==> src/rtl/regfile_write_queue.sv <==
// Write-side feeder for the register file: in-order result FIFO with an
// X31 drop filter, a registered regfile write port and two youngest-match
// forwarding lookups over pending entries plus the output stage.
module regfile_write_queue #(
  parameter int DEPTH  = 4,
  parameter int DATA_W = 64,
  parameter int ADDR_W = 5
) (
  input  logic                         clk,
  input  logic                         reset,
  input  logic                         inValid,
  output logic                         inReady,
  input  logic [ADDR_W-1:0]            inReg,
  input  logic [DATA_W-1:0]            inData,
  input  logic                         stall,
  output logic [ADDR_W-1:0]            writeReg,
  output logic [DATA_W-1:0]            writeData,
  output logic                         regWriteEnable,
  input  logic [ADDR_W-1:0]            queryReg1,
  output logic                         fwdHit1,
  output logic [DATA_W-1:0]            fwdData1,
  input  logic [ADDR_W-1:0]            queryReg2,
  output logic                         fwdHit2,
  output logic [DATA_W-1:0]            fwdData2,
  output logic [$clog2(DEPTH+1)-1:0]   count,
  output logic                         empty
);

  localparam int PTR_W = $clog2(DEPTH);
  localparam int CNT_W = $clog2(DEPTH+1);
  localparam logic [ADDR_W-1:0] ZERO_REG = ADDR_W'(31);

  logic [ADDR_W-1:0] reg_mem  [DEPTH];
  logic [DATA_W-1:0] data_mem [DEPTH];

  logic [PTR_W-1:0]  head_q, head_d;
  logic [PTR_W-1:0]  tail_q, tail_d;
  logic [CNT_W-1:0]  count_q, count_d;
  logic [ADDR_W-1:0] writeReg_q;
  logic [DATA_W-1:0] writeData_q;
  logic              regWriteEnable_q;

  logic              push;
  logic              pop;
  logic [PTR_W-1:0]  fidx;

  assign inReady        = (count_q != CNT_W'(DEPTH));
  assign count          = count_q;
  assign empty          = (count_q == '0);
  assign writeReg       = writeReg_q;
  assign writeData      = writeData_q;
  assign regWriteEnable = regWriteEnable_q;

  // Handshake decode and pointer/occupancy next-state; X31 completes the
  // handshake but never occupies a slot.
  always_comb begin
    push    = inValid && inReady && (inReg != ZERO_REG);
    pop     = (count_q != '0) && !stall;
    head_d  = head_q;
    tail_d  = tail_q;
    count_d = count_q;
    if (push) tail_d = tail_q + PTR_W'(1);
    if (pop)  head_d = head_q + PTR_W'(1);
    case ({push, pop})
      2'b10:   count_d = count_q + CNT_W'(1);
      2'b01:   count_d = count_q - CNT_W'(1);
      default: count_d = count_q;
    endcase
  end

  // Entry storage; contents need no reset since occupancy gates validity.
  always_ff @(posedge clk) begin
    if (push) begin
      reg_mem[tail_q]  <= inReg;
      data_mem[tail_q] <= inData;
    end
  end

  // Pointers, occupancy and the registered regfile write stage.
  always_ff @(posedge clk or negedge reset) begin
    if (!reset) begin
      head_q           <= '0;
      tail_q           <= '0;
      count_q          <= '0;
      writeReg_q       <= '0;
      writeData_q      <= '0;
      regWriteEnable_q <= 1'b0;
    end else begin
      head_q           <= head_d;
      tail_q           <= tail_d;
      count_q          <= count_d;
      regWriteEnable_q <= pop;
      if (pop) begin
        writeReg_q  <= reg_mem[head_q];
        writeData_q <= data_mem[head_q];
      end
    end
  end

  // Forwarding: output stage is the oldest candidate, then FIFO entries from
  // head to tail, so each later match overrides and the youngest wins.
  always_comb begin
    fwdHit1  = 1'b0;
    fwdData1 = '0;
    fwdHit2  = 1'b0;
    fwdData2 = '0;
    fidx     = head_q;
    if (regWriteEnable_q && (writeReg_q == queryReg1)) begin
      fwdHit1  = 1'b1;
      fwdData1 = writeData_q;
    end
    if (regWriteEnable_q && (writeReg_q == queryReg2)) begin
      fwdHit2  = 1'b1;
      fwdData2 = writeData_q;
    end
    for (int unsigned i = 0; i < DEPTH; i++) begin
      fidx = head_q + PTR_W'(i);
      if (CNT_W'(i) < count_q) begin
        if (reg_mem[fidx] == queryReg1) begin
          fwdHit1  = 1'b1;
          fwdData1 = data_mem[fidx];
        end
        if (reg_mem[fidx] == queryReg2) begin
          fwdHit2  = 1'b1;
          fwdData2 = data_mem[fidx];
        end
      end
    end
    if (queryReg1 == ZERO_REG) begin
      fwdHit1  = 1'b0;
      fwdData1 = '0;
    end
    if (queryReg2 == ZERO_REG) begin
      fwdHit2  = 1'b0;
      fwdData2 = '0;
    end
  end

endmodule

==> config.mk <==
export PLATFORM = asap7
export DESIGN_NAME = regfile_write_queue
export DESIGN_NICKNAME = d
export VERILOG_FILES = /design/src/rtl/regfile_write_queue.sv
export SDC_FILE = /design/constraint.sdc
export NUM_CORES = 1
export LEC_CHECK = 0
export BUFFER_PORTS_ARGS = -buffer_cell BUFx2_ASAP7_75t_R
export CELL_PAD_IN_SITES_DETAIL_PLACEMENT = 1
export CELL_PAD_IN_SITES_GLOBAL_PLACEMENT = 2
export CORE_ASPECT_RATIO = 1.1
export CORE_MARGIN = 1
export CORE_UTILIZATION = 42
export CORNER = TC
export CTS_CLUSTER_DIAMETER = 30
export DETAILED_ROUTE_END_ITERATION = 8
export HOLD_SLACK_MARGIN = 2.0
export PLACE_DENSITY = 0.87
export SKIP_LAST_GASP = 1
export SYNTH_ARGS = -nofsm -noshare
export SYNTH_HDL_FRONTEND = slang
export SYNTH_SLANG_ARGS = --single-unit
==> constraint.sdc <==
# times in ps, capacitances in fF
create_clock -name clk -period 870 [get_ports clk]
set_input_delay 87 -clock clk [delete_from_list [all_inputs] [get_ports clk]]
set_output_delay 87 -clock clk [all_outputs]
set_load 0.5 [all_outputs]
# --- Word level (Yosys, flattened, before mapping) ---
# Memories as Yosys holds them, arrays and structs flattened.
# Index checks and enable logic that the tools add are counted.
op_classes:
  order_cmp: 4
  n_reduce_logical: 9
  n_addsub: 6
  n_mux: 43
  eq_ne: 16
ops:
  columns: ["operator", "count"]
  rows:
  - ["64-bit 2-to-1 mux", 20]
  - ["5-bit equality test", 10]
  - ["1-bit 2-to-1 mux", 22]
  - ["5-bit equality test, second input constant", 2]
  - ["1-bit by 3-bit less-than comparator with 1-bit output, first input constant", 2]
  - ["2-bit by 3-bit less-than comparator with 1-bit output, first input constant", 2]
  - ["3-bit case mux with 2 select lines", 1]
  - ["1-bit logical AND", 5]
  - ["5-bit inequality test, second input constant", 1]
  - ["2-bit by 1-bit adder with 2-bit output, second input constant", 2]
  - ["2-bit adder, second input constant", 2]
  - ["3-bit by 1-bit adder with 3-bit output, second input constant", 1]
  - ["3-bit zero test", 1]
  - ["3-bit inequality test, second input constant", 1]
  - ["3-bit nonzero test", 1]
  - ["3-bit by 1-bit subtractor with 3-bit output, second input constant", 1]
  - ["2-bit by 1-bit equality test with 1-bit output, second input constant", 1]
  - ["2-bit equality test, second input constant", 1]
  - ["2-bit nonzero test", 1]
  - ["1-bit zero test", 1]
word_totals:
  output_inout_bits: 205
  wordCells: 86
  regBits: 77
  n_memories: 2
  input_bits: 83
  ramBits: 276
mem_list:
  columns: ["name", "depth", "width", "read_ports", "rd_ports_with_merged_regs", "write_ports", "line", "source"]
  rows:
  - ["data_mem", 4, 64, 4, 0, 1, "34", "logic [DATA_W-1:0] data_mem [DEPTH];"]
  - ["reg_mem", 4, 5, 4, 0, 1, "33", "logic [ADDR_W-1:0] reg_mem [DEPTH];"]

# --- Longest topological paths before layout ---
# Gate-level depths: netlist of run 1.
depth:
  depth_word: 12
  ltp_mapped: 12
  depth_no_buf: 8

# --- Worst setup path before layout of run 1 ---
# No wires, ideal clock.
synth_timing:
  kind: "input -> output"
  start: "input queryReg2[4]"
  end: "output fwdData2[62]"
  path_slack_ps: 368.5
  stages: 10
  t_arrival_ps: 414.5
  path_buffers: 2
  path_cell_list: "BUFx2 NOR2x1 OA211x2 AO21x1 OR3x1 OR4x1 AOI211x1 BUFx6f AO21x1 AO32x2"
synth_between:
  elab_chain_len: 12
  word_cells_on_any_way: 17
  classes_between: "6 x eq/ne; 10 x mux; 1 x reduce/logical"
synth_lines:
  columns: ["element", "line", "source"]
  rows:
  - ["from (decl)", "22", "input logic [ADDR_W-1:0] queryReg2,"]
  - ["5-bit equality test", "112", "if (regWriteEnable_q && (writeReg_q == queryReg2)) begin"]
  - ["1-bit logical AND", "112", null]
  - ["64-bit 2-to-1 mux", "112", null]
  - ["64-bit 2-to-1 mux", "123", "if (reg_mem[fidx] == queryReg2) begin"]
  - ["64-bit 2-to-1 mux", "118", "if (CNT_W'(i) < count_q) begin"]
  - ["64-bit 2-to-1 mux", "123", null]
  - ["64-bit 2-to-1 mux", "118", null]
  - ["64-bit 2-to-1 mux", "123", null]
  - ["64-bit 2-to-1 mux", "118", null]
  - ["64-bit 2-to-1 mux", "123", null]
  - ["64-bit 2-to-1 mux", "118", null]
  - ["64-bit 2-to-1 mux (*)", "133", "if (queryReg2 == ZERO_REG) begin"]
  - ["to (decl)", "24", "output logic [DATA_W-1:0] fwdData2,"]
# Every way passes the cells marked *; elsewhere a longest branch is shown, timed or not.

# --- Worst setup path in the final report of run 1 ---
layout_timing:
  start: "register head_q[1]"
  end: "output fwdData1[0]"
layout_between:
  elab_chain_len: 11
  word_cells_on_any_way: 18
  classes_between: "3 x add/sub; 4 x eq/ne; 9 x mux; 2 x memory"
layout_lines:
  columns: ["element", "line", "source"]
  rows:
  - ["from (decl)", "36", "logic [PTR_W-1:0] head_q, head_d;"]
  - ["from (signal assigned)", "82", "head_q <= '0;"]
  - ["from (signal assigned)", "89", "head_q <= head_d;"]
  - ["parallel branches: the longest is 9 deep, another holds memory 4 x 5 bit", null, null]
  - ["64-bit 2-to-1 mux (*)", "118", null]
  - ["64-bit 2-to-1 mux (*)", "129", "if (queryReg1 == ZERO_REG) begin"]
  - ["to (decl)", "21", "output logic [DATA_W-1:0] fwdData1,"]
# Mark *: on every way between the ends.

==> summary.md, run 1 <==
| Metric | Value |
|---|---|
| Run status | `complete, but fails checks` |
| Failing checks | `slew limit` |
| Share of the synthesized area in the top cell type | `20.2%` |
| CTS clk-pin slew, worst paths | `17 ps` |
| Worst Reg2Reg Path Length in Cells | `6` |
| Max-slew violations | `61` |
| Top post-synthesis cells by area | `DFFHQNx1 20%, AO21x1 15%, OA21x2 7.6%` |
| Adder-cell share of the synthesized area | `0%` |
| Hold Buf Count CTS | `0` |
| Post-DP HPWL | `7.70 mm` |
| Slew @ Worst Pin | `377 ps` |
| Period Utilization, post-route | `93.1%` |
| Seq. cell area | `110 µm²` |
| RSZ-0062 raised after global routing | `no` |
| Worst slew margin relative to its limit | `-17.8%` |
| First-pass GRT wire length | `17.6 mm` |
| CP Launch Point | `head_q[1]` |
| Critical Path Sink Type | `primary output` |
| Routed Antenna Nets | `0` |
| Worst path max stage delay | `97 ps` |
| Largest family of logic cells by synthesized area | `compound AO/OA/AOI/OAI gates` |
| Vias/cell | `8.70` |
| CP Max Fanout | `113` |
| Worst R2R Setup Slack | `333 ps` |
| GR Overflow Total | `0` |
| Post-Synthesis Cells | `3455` |
| Commonest register cell after synthesis | `DFFHQNx1` |
| VDD IR max | `4.80 mV` |
| Compound-Gate Fraction of Synth Area | `40.4%` |
| WL M2 | `4.40 mm` |
| Die span in x | `31.4 µm` |
| Max Cap Violations | `0` |
| Non-filler cells in the finished layout | `3872` |
| Critical Path RT | `783 ps` |
| Total global-route track usage | `12.8%` |
| HP Class | `input pin to asynchronous set/reset pin` |
| Drt drc | `0` |
| Routed length on M3 | `6.02 mm` |
| Ys async rst share | `21.8%` |
| Final Hold Viols | `0` |
| CTS Buffer Depth | `3` |
| Ant diodes | `0` |
| Post_cts resized | `0` |
| Post-route design area | `422 µm²` |
| Leak | `368 nW` |
| Area of the mapped netlist | `398 µm²` |
| Setup tns final | `0 ps` |
| Via count | `33700` |
| Die H | `34.3 µm` |
| Core outline area | `942 µm²` |
| Row cnt | `119` |
| CP Cell Sequence | `BUFx6f > OA211x2 > OR3x1 > AO21x1 > OR5x1 > AND2x2 > BUFx3 > AO221x1 > AO32x1 > BUFx2` |
| Clock Root Buffer | `BUFx8` |
| # IOs | `288` |
| Clk Latency, worst-skew pair | `99 ps` |
| Final Power | `4.63 mW` |
| Pwr per Cell Area | `11000 nW/µm²` |
| First-pass DRT Iterations | `4` |
| H-tree depth | `1` |
| Initial DRC count | `784` |
| Port buffer count | `287` |
| Area growth syn-to-layout | `5.96%` |
| Synth area leader | `DFFHQNx1` |
| Worst Setup EP | `fwdData1[0]` |
| Area of the multi-input gates | `253 µm²` |
| DR WL/cell | `3.12 µm` |
| XOR/XNOR Fraction of Synth Area | `1.57%` |
| Worst R2R End | `writeData[33]` |
| #FFs+latches synth | `353` |
| Clock tree sinks | `353` |
| Reg-to-reg startpoint | `head_q[0]` |
| Post-DP Area | `412 µm²` |
| Slowest-stage cell, CP | `OA211x2` |
| Vias in the first global route | `30700` |
| Seq/Total Area, Yosys | `27.5%` |
| M4 Wirelength | `1.25 mm` |
| Crit Path Class | `flip-flop to primary output` |
| Die area | `1080 µm²` |
| Final WL | `12.1 mm` |
| Simple-gate area share of the yosys netlist | `21.5%` |
| # setup viols final | `0` |
| Clk_skew | `11.8 ps` |
| Fmax | `1230 MHz` |
| Nets | `3641` |
| Gp weighted congestion | `0.562` |
| Ys Warns | `1` |
| CP Launch Type | `flip-flop` |
| Syn_area_per_cell | `0.115 µm²` |
| Worst path arrival time | `723 ps` |
| Initial Utilization | `42.3%` |
| DP Cell Count | `3831` |
| Largest net degree at the start of global routing | `128` |
| Crit path time final | `810 ps` |
| CTS Buf Count | `23` |
| Post-CTS setup buffers | `0` |
| Netlist cell types | `41` |
| TritonCTS clock tree | `done` |
| Share of cells above drive strength 1 | `34.6%` |
| Fillers | `6514` |
==> synth_stat cells (all sizes together) (5+ instances only) <==
| library cell | instances |
|---|---|
| AND3 | 16 |
| DFFHQN | 276 |
| OA21 | 298 |
| XNOR2 | 28 |
| NOR2 | 291 |
| OAI21 | 10 |
| AND2 | 150 |
| XOR2 | 11 |
| OA211 | 223 |
| AOI21 | 59 |
| AO22 | 9 |
| AO221 | 129 |
| OR2 | 76 |
| AND4 | 5 |
| DFFASRHQN | 77 |
| OR3 | 27 |
| INV | 226 |
| NAND2 | 307 |
| AO21 | 679 |
| AO32 | 123 |
| BUF | 340 |
| OR4 | 71 |
==> flip-flops by register name (all words and copies together), names as in the netlist <==
| name | cells |
|---|---|
| reg_mem | 20 |
| tail_q | 2 |
| count | 3 |
| regWriteEnable | 1 |
| writeReg | 5 |
| data_mem | 256 |
| head_q | 2 |
| writeData | 64 |
==> metrics by stage <==
| step | utilization, % | hold slack [ps] | setup slack [ps] |
|---|---|---|---|
| finish | 44.8 | 6.20 | 59.7 |
| global route | 44.8 | 4.37 | 52.6 |
| CTS | 44.8 | 4.56 | 79.9 |
| detailed placement | 43.7 | 70.2 | 189 |
| global placement | 43.7 | 69.9 | 193 |
| floorplan | - | 65.8 | 368 |
==> worst max-delay path, delay by kind of cell, from the launching register on <==
family | cells | cell delay (ps)
AO/OA/AOI/OAI | 4 | 192
buffers and inverters | 3 | 131
flip-flops | 1 | 75
AND/OR/NAND/NOR | 3 | 158
==> how the worst min path moves through the flow <==
stage | start | to | slack (ps) | depth (start not counted)
after floorplan | reset | count[0] | 66 | 0
after global placement | writeData[9] | writeData[9] | 70 | 2
after detailed placement | writeData[34] | writeData[34] | 70 | 2
after CTS | reset | writeData[52] | 5 | 1
after global routing | reset | writeData[52] | 4 | 1
final | reset | writeData[52] | 6 | 1
==> area by class of cell <==
cell class	count	area share (%)
Tie cell	77	0.798
Sequential cell	353	26.0
Timing Repair Buffer	342	6.46
Clock inverter	6	0.183
Clock buffer	35	2.26
Inverter	226	2.38
Multi-Input combinational cell	2535	59.9
Tap cell	298	2.06
==> logic make-up after synthesis <==
| kind of cell | Yosys count |
|---|---|
| AOI/OAI and AO/OA | 1540 |
| xor gates and xnor gates | 39 |
| buffers and inverters | 566 |
| DFF | 353 |
| other | 1 |
| and+or+nand+nor | 956 |
==> cells in the final DEF, fill, tap and decap left out, drive strengths merged, types with 4 or more instances in the layout <==
master | netlist | layout
AO21 | 679 | 679
BUF | 340 | 377
NAND2 | 307 | 307
OA21 | 298 | 298
NOR2 | 291 | 291
DFFHQN | 276 | 276
INV | 226 | 231
OA211 | 223 | 223
AND2 | 150 | 150
AO221 | 129 | 129
AO32 | 123 | 123
DFFASRHQN | 77 | 77
TIEHI | 1 | 77
OR2 | 76 | 76
OR4 | 71 | 71
AOI21 | 59 | 59
XNOR2 | 28 | 28
OR3 | 27 | 27
AND3 | 16 | 16
XOR2 | 11 | 11
OAI21 | 10 | 10
AO22 | 9 | 9
AND4 | 5 | 5
AO211 | 4 | 4
NOR3 | 4 | 4
==> where the power goes <==
group	internal [mW]	switching [mW]	leakage, nW
sequential	0.929	0.246	77.6
combinational	1.50	1.53	275
clock	0.234	0.190	15.5
total	2.66	1.97	368
==> layer usage <==
metal  global-route usage, %  part of all wire [%]
M7                         0                 0.025
M6                         0                     0
M5                      2.65                   3.2
M3                      28.0                    50
M4                      2.90                    10
M2                      28.5                    36
No activity file was read; power rests on OpenSTA's default activity.
==> run 2, diff against run 1 <==
--- a/config.mk
+++ b/config.mk
@@ -9,7 +9,7 @@
 export CELL_PAD_IN_SITES_DETAIL_PLACEMENT = 1
 export CELL_PAD_IN_SITES_GLOBAL_PLACEMENT = 2
 export CORE_ASPECT_RATIO = 1.1
-export CORE_MARGIN = 1
+export CORE_MARGIN = 0.75
 export CORE_UTILIZATION = 42
 export CORNER = TC
 export CTS_CLUSTER_DIAMETER = 30
==> run 2 against run 1 <==
  * The run still ends with slew limit unresolved
  * Clock skew is 2.6 ps lower
  * Register-to-register slack worse by 37 ps
  * Global-route usage is 0.61 points higher
  * Cell count hardly changed
  * Critical endpoint is now fwdData2[21]
  * Largest cell class unchanged
  * Largest power group unchanged
==> summary.md, run 2 (same netlist as run 1, synthesis figures left out) <==
| Metric | Value |
|---|---|
| CP Max Fanout | `83` |
| Buf/Inv on CP | `4` |
| CTS clk-pin slew, worst paths | `18 ps` |
| Hold Buf Count CTS | `1` |
| Max Cap Violations | `0` |
| Worst path max stage delay | `112 ps` |
| Run status | `complete, but fails checks` |
| Most frequent CP cell | `BUFx3` |
| M2 Use GR | `31.2%` |
| Total global-route track usage | `13.4%` |
| Post-CTS setup buffers | `0` |
| Leak | `366 nW` |
| Most Crowded Layer GR | `M2` |
| Post_cts resized | `0` |
| Clk Latency, worst-skew pair | `96 ps` |
| Clock tree sinks | `353` |
| Final WL | `12.2 mm` |
| Via count | `34000` |
| HP Class | `input pin to flip-flop` |
| GR Overflow Total | `0` |
| First-pass GRT wire length | `17.8 mm` |
| Ant diodes | `0` |
| Gp weighted congestion | `0.562` |
| H-tree depth | `1` |
| VDD IR max | `3.07 mV` |
| Die H | `33.8 µm` |
| Initial Utilization | `42.3%` |
| Die span in x | `30.9 µm` |
| Area growth syn-to-layout | `5.64%` |
| # IOs | `288` |
| Critical Path Sink Type | `primary output` |
| RSZ-0062 raised after global routing | `no` |
| Period Utilization, post-route | `94.4%` |
| Max-slew violations | `114` |
| M4 Track Usage GR | `2.79%` |
| Failing checks | `slew limit` |
| First-pass DRT Iterations | `5` |
| Final Hold Viols | `0` |
| Final worst slack | `49.0 ps` |
| Seq. cell area | `110 µm²` |
| Worst Reg2Reg Path Length in Cells | `7` |
| Nets | `3639` |
| Worst R2R Setup Slack | `296 ps` |
| Number of stages on the worst hold path | `2` |
| Crit Path Class | `flip-flop to primary output` |
| Commonest non-fill, non-tap cell in the layout | `AO21x1` |
| Row cnt | `119` |
| CP Cell Sequence | `BUFx6f > BUFx3 > BUFx3 > NAND2x1 > OA211x2 > AO21x1 > OR4x1 > OA21x2 > AO32x2 > BUFx2` |
| DR WL/cell | `3.15 µm` |
| Slew @ Worst Pin | `347 ps` |
| Max FFs per register | `256` |
| CTS Buffer Depth | `3` |
| Port buffer count | `287` |
| Slowest-stage cell, CP | `BUFx3` |
| Fillers | `6434` |
| Clk_skew | `9.20 ps` |
| Fmax | `1220 MHz` |
| TritonCTS clock tree | `done` |
| Reg-to-reg startpoint | `head_q[0]` |
| Vias in the first global route | `31000` |
| Post-DP HPWL | `7.70 mm` |
| Die area | `1040 µm²` |
| CP Launch Type | `flip-flop` |
| Top delay family on crit path | `buffers and inverters` |
| Core outline area | `942 µm²` |
| Worst hold path startpoint | `inData[51]` |
| Hold Path Sink | `data_mem[0][51]` |
| Vias/cell | `8.78` |
| # setup viols final | `0` |
| Setup tns final | `0 ps` |
| Crit path time final | `821 ps` |
| Worst R2R End | `writeData[7]` |
| Clock Root Buffer | `BUFx8` |
| Largest net degree at the start of global routing | `176` |
| Critical Path RT | `783 ps` |
| Commonest non-fill, non-tap cells in the layout | `679 x AO21x1, 304 x NAND2x1, 298 x OA21x2, 293 x BUFx2, 291 x NOR2x1` |
| Biggest register | `data_mem` |
| CTS Buf Count | `22` |
| M3 usage | `28.3%` |
| Worst path arrival time | `734 ps` |
| Drt drc | `0` |
| Area of the multi-input gates | `253 µm²` |
| Place WS | `173 ps` |
| Share of cells above drive strength 1 | `34.6%` |
| Worst slew margin relative to its limit | `-8.42%` |
| Routed Antenna Nets | `0` |
| Pwr per Cell Area | `11000 nW/µm²` |
| Initial DRC count | `930` |
run 2: layer usage:
metal	part of all wire (%)	wire length, µm
M2	38	4600
M3	49	5920
M4	11	1320
M5	3.0	367
M6	0.0082	1
M7	0	0
run 2: final cells by class:
cell class / instances / area share (%)
timing repair buffer: 341 / 6.41
inverter: 226 / 2.38
clock buffer: 35 / 2.11
tie: 77 / 0.800
sequential: 353 / 26.1
clock inverter: 5 / 0.0935
multi-input combinational: 2535 / 60.1
tap: 298 / 2.06
run 2: power by group:
part	internal (mW)	switching, mW	leakage [nW]
Combinational	1.50	1.55	274
Clock	0.215	0.185	14.1
Sequential	0.928	0.245	77.6
Total	2.64	1.98	366
run 2: worst max-delay path by stage:
stage,from,end,slack [ps],depth (start not counted)
after floorplan,queryReg2[4],fwdData2[62],368,10
after global placement,head_q[0],fwdData2[21],177,10
after detailed placement,head_q[0],fwdData2[21],173,10
after CTS,head_q[0],fwdData2[22],65,10
after global routing,head_q[0],fwdData2[22],27,10
final,head_q[0],fwdData2[21],49,10
run 2: per-stage QoR:
stage	std cells	util, %	area, µm²	hold WS [ps]	total power, mW
after floorplan	3531	-	402	65.8	3.74
after global routing	3870	44.7	421	10.6	4.78
after global placement	3828	43.6	411	69.8	4.17
after detailed placement	3828	43.6	411	70.3	4.19
after CTS	3869	44.6	420	9.34	4.59
final	3870	44.7	421	14.8	4.62
==> run 3, diff against run 2 <==
==> config.mk (replaced) <==
export PLATFORM = asap7
export DESIGN_NAME = regfile_write_queue
export DESIGN_NICKNAME = d
export VERILOG_FILES = /design/src/rtl/regfile_write_queue.sv
export SDC_FILE = /design/constraint.sdc
export NUM_CORES = 1
export LEC_CHECK = 0
export BUFFER_PORTS_ARGS = -buffer_cell BUFx2_ASAP7_75t_R
export CORE_ASPECT_RATIO = 1.1
export CORE_UTILIZATION = 65
export CORNER = TC
export CTS_CLUSTER_DIAMETER = 30
export DETAILED_ROUTE_END_ITERATION = 8
export HOLD_SLACK_MARGIN = 2.0
export PLACE_DENSITY = 0.86
export SKIP_LAST_GASP = 1
export SYNTH_ARGS = -nofsm -noshare
export SYNTH_HDL_FRONTEND = slang
export SYNTH_SLANG_ARGS = --single-unit
==> run 3 against run 2 <==
  * The flow still finishes with violations (slew limit)
  * Sequential power is essentially flat
  * Wire length shrank 12%
  * Flip-flop and latch count is the same
  * Die area shrank 31%
  * Non-clock buffer count shrank 10
  * Cell count shrank 3.2%
  * Clock skew grew 2.1 ps
  * Power shrank 0.71%
  * Cell area shrank 0.90%
  * Register-to-register slack gained 58 ps
  * Worst hold slack lost 5.9 ps
  * Maximum frequency shrank 2.4%
  * Critical endpoint is now fwdData1[34]
  * Largest power group unchanged
  * Highest routed layer is now M7
==> summary.md, run 3 (same netlist as run 1, synthesis figures left out) <==
| Metric | Value |
|---|---|
| Initial DRC count | `1251` |
| DP Cell Count | `3710` |
| Critical Path RT | `783 ps` |
| Die area | `716 µm²` |
| TritonCTS clock tree | `done` |
| Most frequent CP cell | `BUFx6f` |
| Gp weighted congestion | `0.625` |
| M4 Wirelength | `1.89 mm` |
| Period Utilization, post-route | `96.7%` |
| Critical Path Sink Type | `primary output` |
| Slowest-stage cell, CP | `DFFASRHQNx1` |
| DR WL/cell | `2.88 µm` |
| # setup viols final | `0` |
| RSZ-0062 raised after global routing | `no` |
| Die H | `28.0 µm` |
| Clock tree sinks | `353` |
| Fmax | `1190 MHz` |
| Fillers | `3117` |
| Crit path time final | `842 ps` |
| # IOs | `288` |
| VDD IR max | `4.87 mV` |
| Worst path arrival time | `755 ps` |
| CP Launch Type | `flip-flop` |
| Clock Root Buffer | `BUFx8` |
| First-pass GRT wire length | `16.2 mm` |
| Clk_skew | `11.3 ps` |
| CP Max Fanout | `80` |
| Leak | `364 nW` |
| Routed length on M3 | `5.18 mm` |
| Commonest non-fill, non-tap cell in the layout | `AO21x1` |
| Top delay family on crit path | `simple AND/OR/NAND/NOR gates` |
| First-pass DRT Iterations | `6` |
| GR Overflow Total | `0` |
| Pwr per Cell Area | `11000 nW/µm²` |
| Run status | `complete, but fails checks` |
| Max FFs per register | `256` |
| Die span in x | `25.6 µm` |
| Setup tns final | `0 ps` |
| Crit Path Class | `flip-flop to primary output` |
| Commonest non-fill, non-tap cells in the layout | `679 x AO21x1, 304 x NAND2x1, 298 x OA21x2, 291 x NOR2x1, 287 x BUFx2` |
| Via count | `34400` |
| Highest metal used | `M7` |
| Non-filler cells in the finished layout | `3748` |
| Post-CTS setup buffers | `0` |
| Hold Buf Count CTS | `0` |
| CTS Buf Count | `20` |
| Min Hold Slack | `8.93 ps` |
| Largest net degree at the start of global routing | `227` |
| WL M2 | `3.14 mm` |
| Worst path max stage delay | `90 ps` |
| Area growth syn-to-layout | `4.69%` |
| Initial Utilization | `66.0%` |
| Row cnt | `95` |
| CP Cell Sequence | `BUFx6f > AND2x2 > AOI21x1 > AO21x1 > XNOR2x2 > OR4x1 > NOR2x1 > BUFx6f > AO221x1 > AO32x1 > BUFx2` |
| Slew @ Worst Pin | `365 ps` |
| Vias/cell | `9.19` |
| Post-route design area | `417 µm²` |
| HP Class | `input pin to asynchronous set/reset pin` |
| Clk Latency, worst-skew pair | `95 ps` |
| Share of cells above drive strength 1 | `34.3%` |
| Max-slew violations | `64` |
| Ant diodes | `0` |
| Port buffer count | `287` |
| Buf/Inv on CP | `3` |
| Final WL | `10.8 mm` |
| Post-DP HPWL | `6.88 mm` |
| Max Cap Violations | `0` |
| Failing checks | `slew limit` |
| Vias in the first global route | `31200` |
| Drt drc | `0` |
| Nets | `3627` |
| Biggest register | `data_mem` |
| CTS Buffer Depth | `3` |
| Final Hold Viols | `0` |
| Routed Antenna Nets | `0` |
| Total global-route track usage | `17.2%` |
| Post_cts resized | `0` |
| Core outline area | `604 µm²` |
| H-tree depth | `1` |
| CTS clk-pin slew, worst paths | `19 ps` |
| Worst slew margin relative to its limit | `-14.2%` |
| Post-DP Area | `407 µm²` |
==> run 3: metal layers <==
metal | vias to the layer above | GRT usage (%)
M2 | 17800 | 38.1
M7 | - | 0.270
M1 | 12400 | -
M6 | 7 | 0.00879
M4 | 546 | 5.10
M3 | 3607 | 35.3
M5 | 23 | 5.36
==> run 3: worst register-to-register path: stages (launching register included) <==
cell and delay [ps]:
DFFASRHQNx1 84, INVx1 37, OR3x1 28, AND3x1 54, AND3x1 91, BUFx10 73
NOR2x1 106, AO21x1 30
==> run 3: report_power, final <==
| part | internal, mW | leakage [nW] | switching, mW | total [mW] |
|---|---|---|---|---|
| sequential | 0.927 | 77.6 | 0.250 | 1.18 |
| clock | 0.189 | 12.9 | 0.182 | 0.372 |
| combinational | 1.51 | 273 | 1.53 | 3.04 |
==> run 3: stage by stage <==
stage	utilization, %	total power, mW	setup slack [ps]
floorplan	-	3.74	368
global placement	67.4	4.09	178
detailed placement	67.4	4.15	165
CTS	68.9	4.51	60.2
global route	69.1	4.71	23.6
finish	69.1	4.59	28.5
==> run 3: worst paths after layout <==
check | start | endpoint | slack [ps] | depth (start not counted)
min reg2reg | writeData[53] | writeData[53] | 70 | 2
min | reset | regWriteEnable | 9 | 1
min in group clk | inData[41] | data_mem[0][41] | 14 | 2
max in group asynchronous | reset | writeData[30] | 704 | 2
max | head_q[0] | fwdData1[34] | 28 | 11
max reg2reg | count[1] | data_mem[3][30] | 354 | 7
==> run 3: layout make-up <==
class / instances / area [µm²] / area share (%)
tap: 190 / 5.54 / 1.33
tie: 77 / 3.37 / 0.808
multi-input combinational: 2535 / 253 / 60.6
clock buffer: 28 / 7.61 / 1.82
timing repair buffer: 331 / 26.6 / 6.37
sequential: 353 / 110 / 26.3
inverter: 226 / 10.0 / 2.41
clock inverter: 8 / 1.46 / 0.350
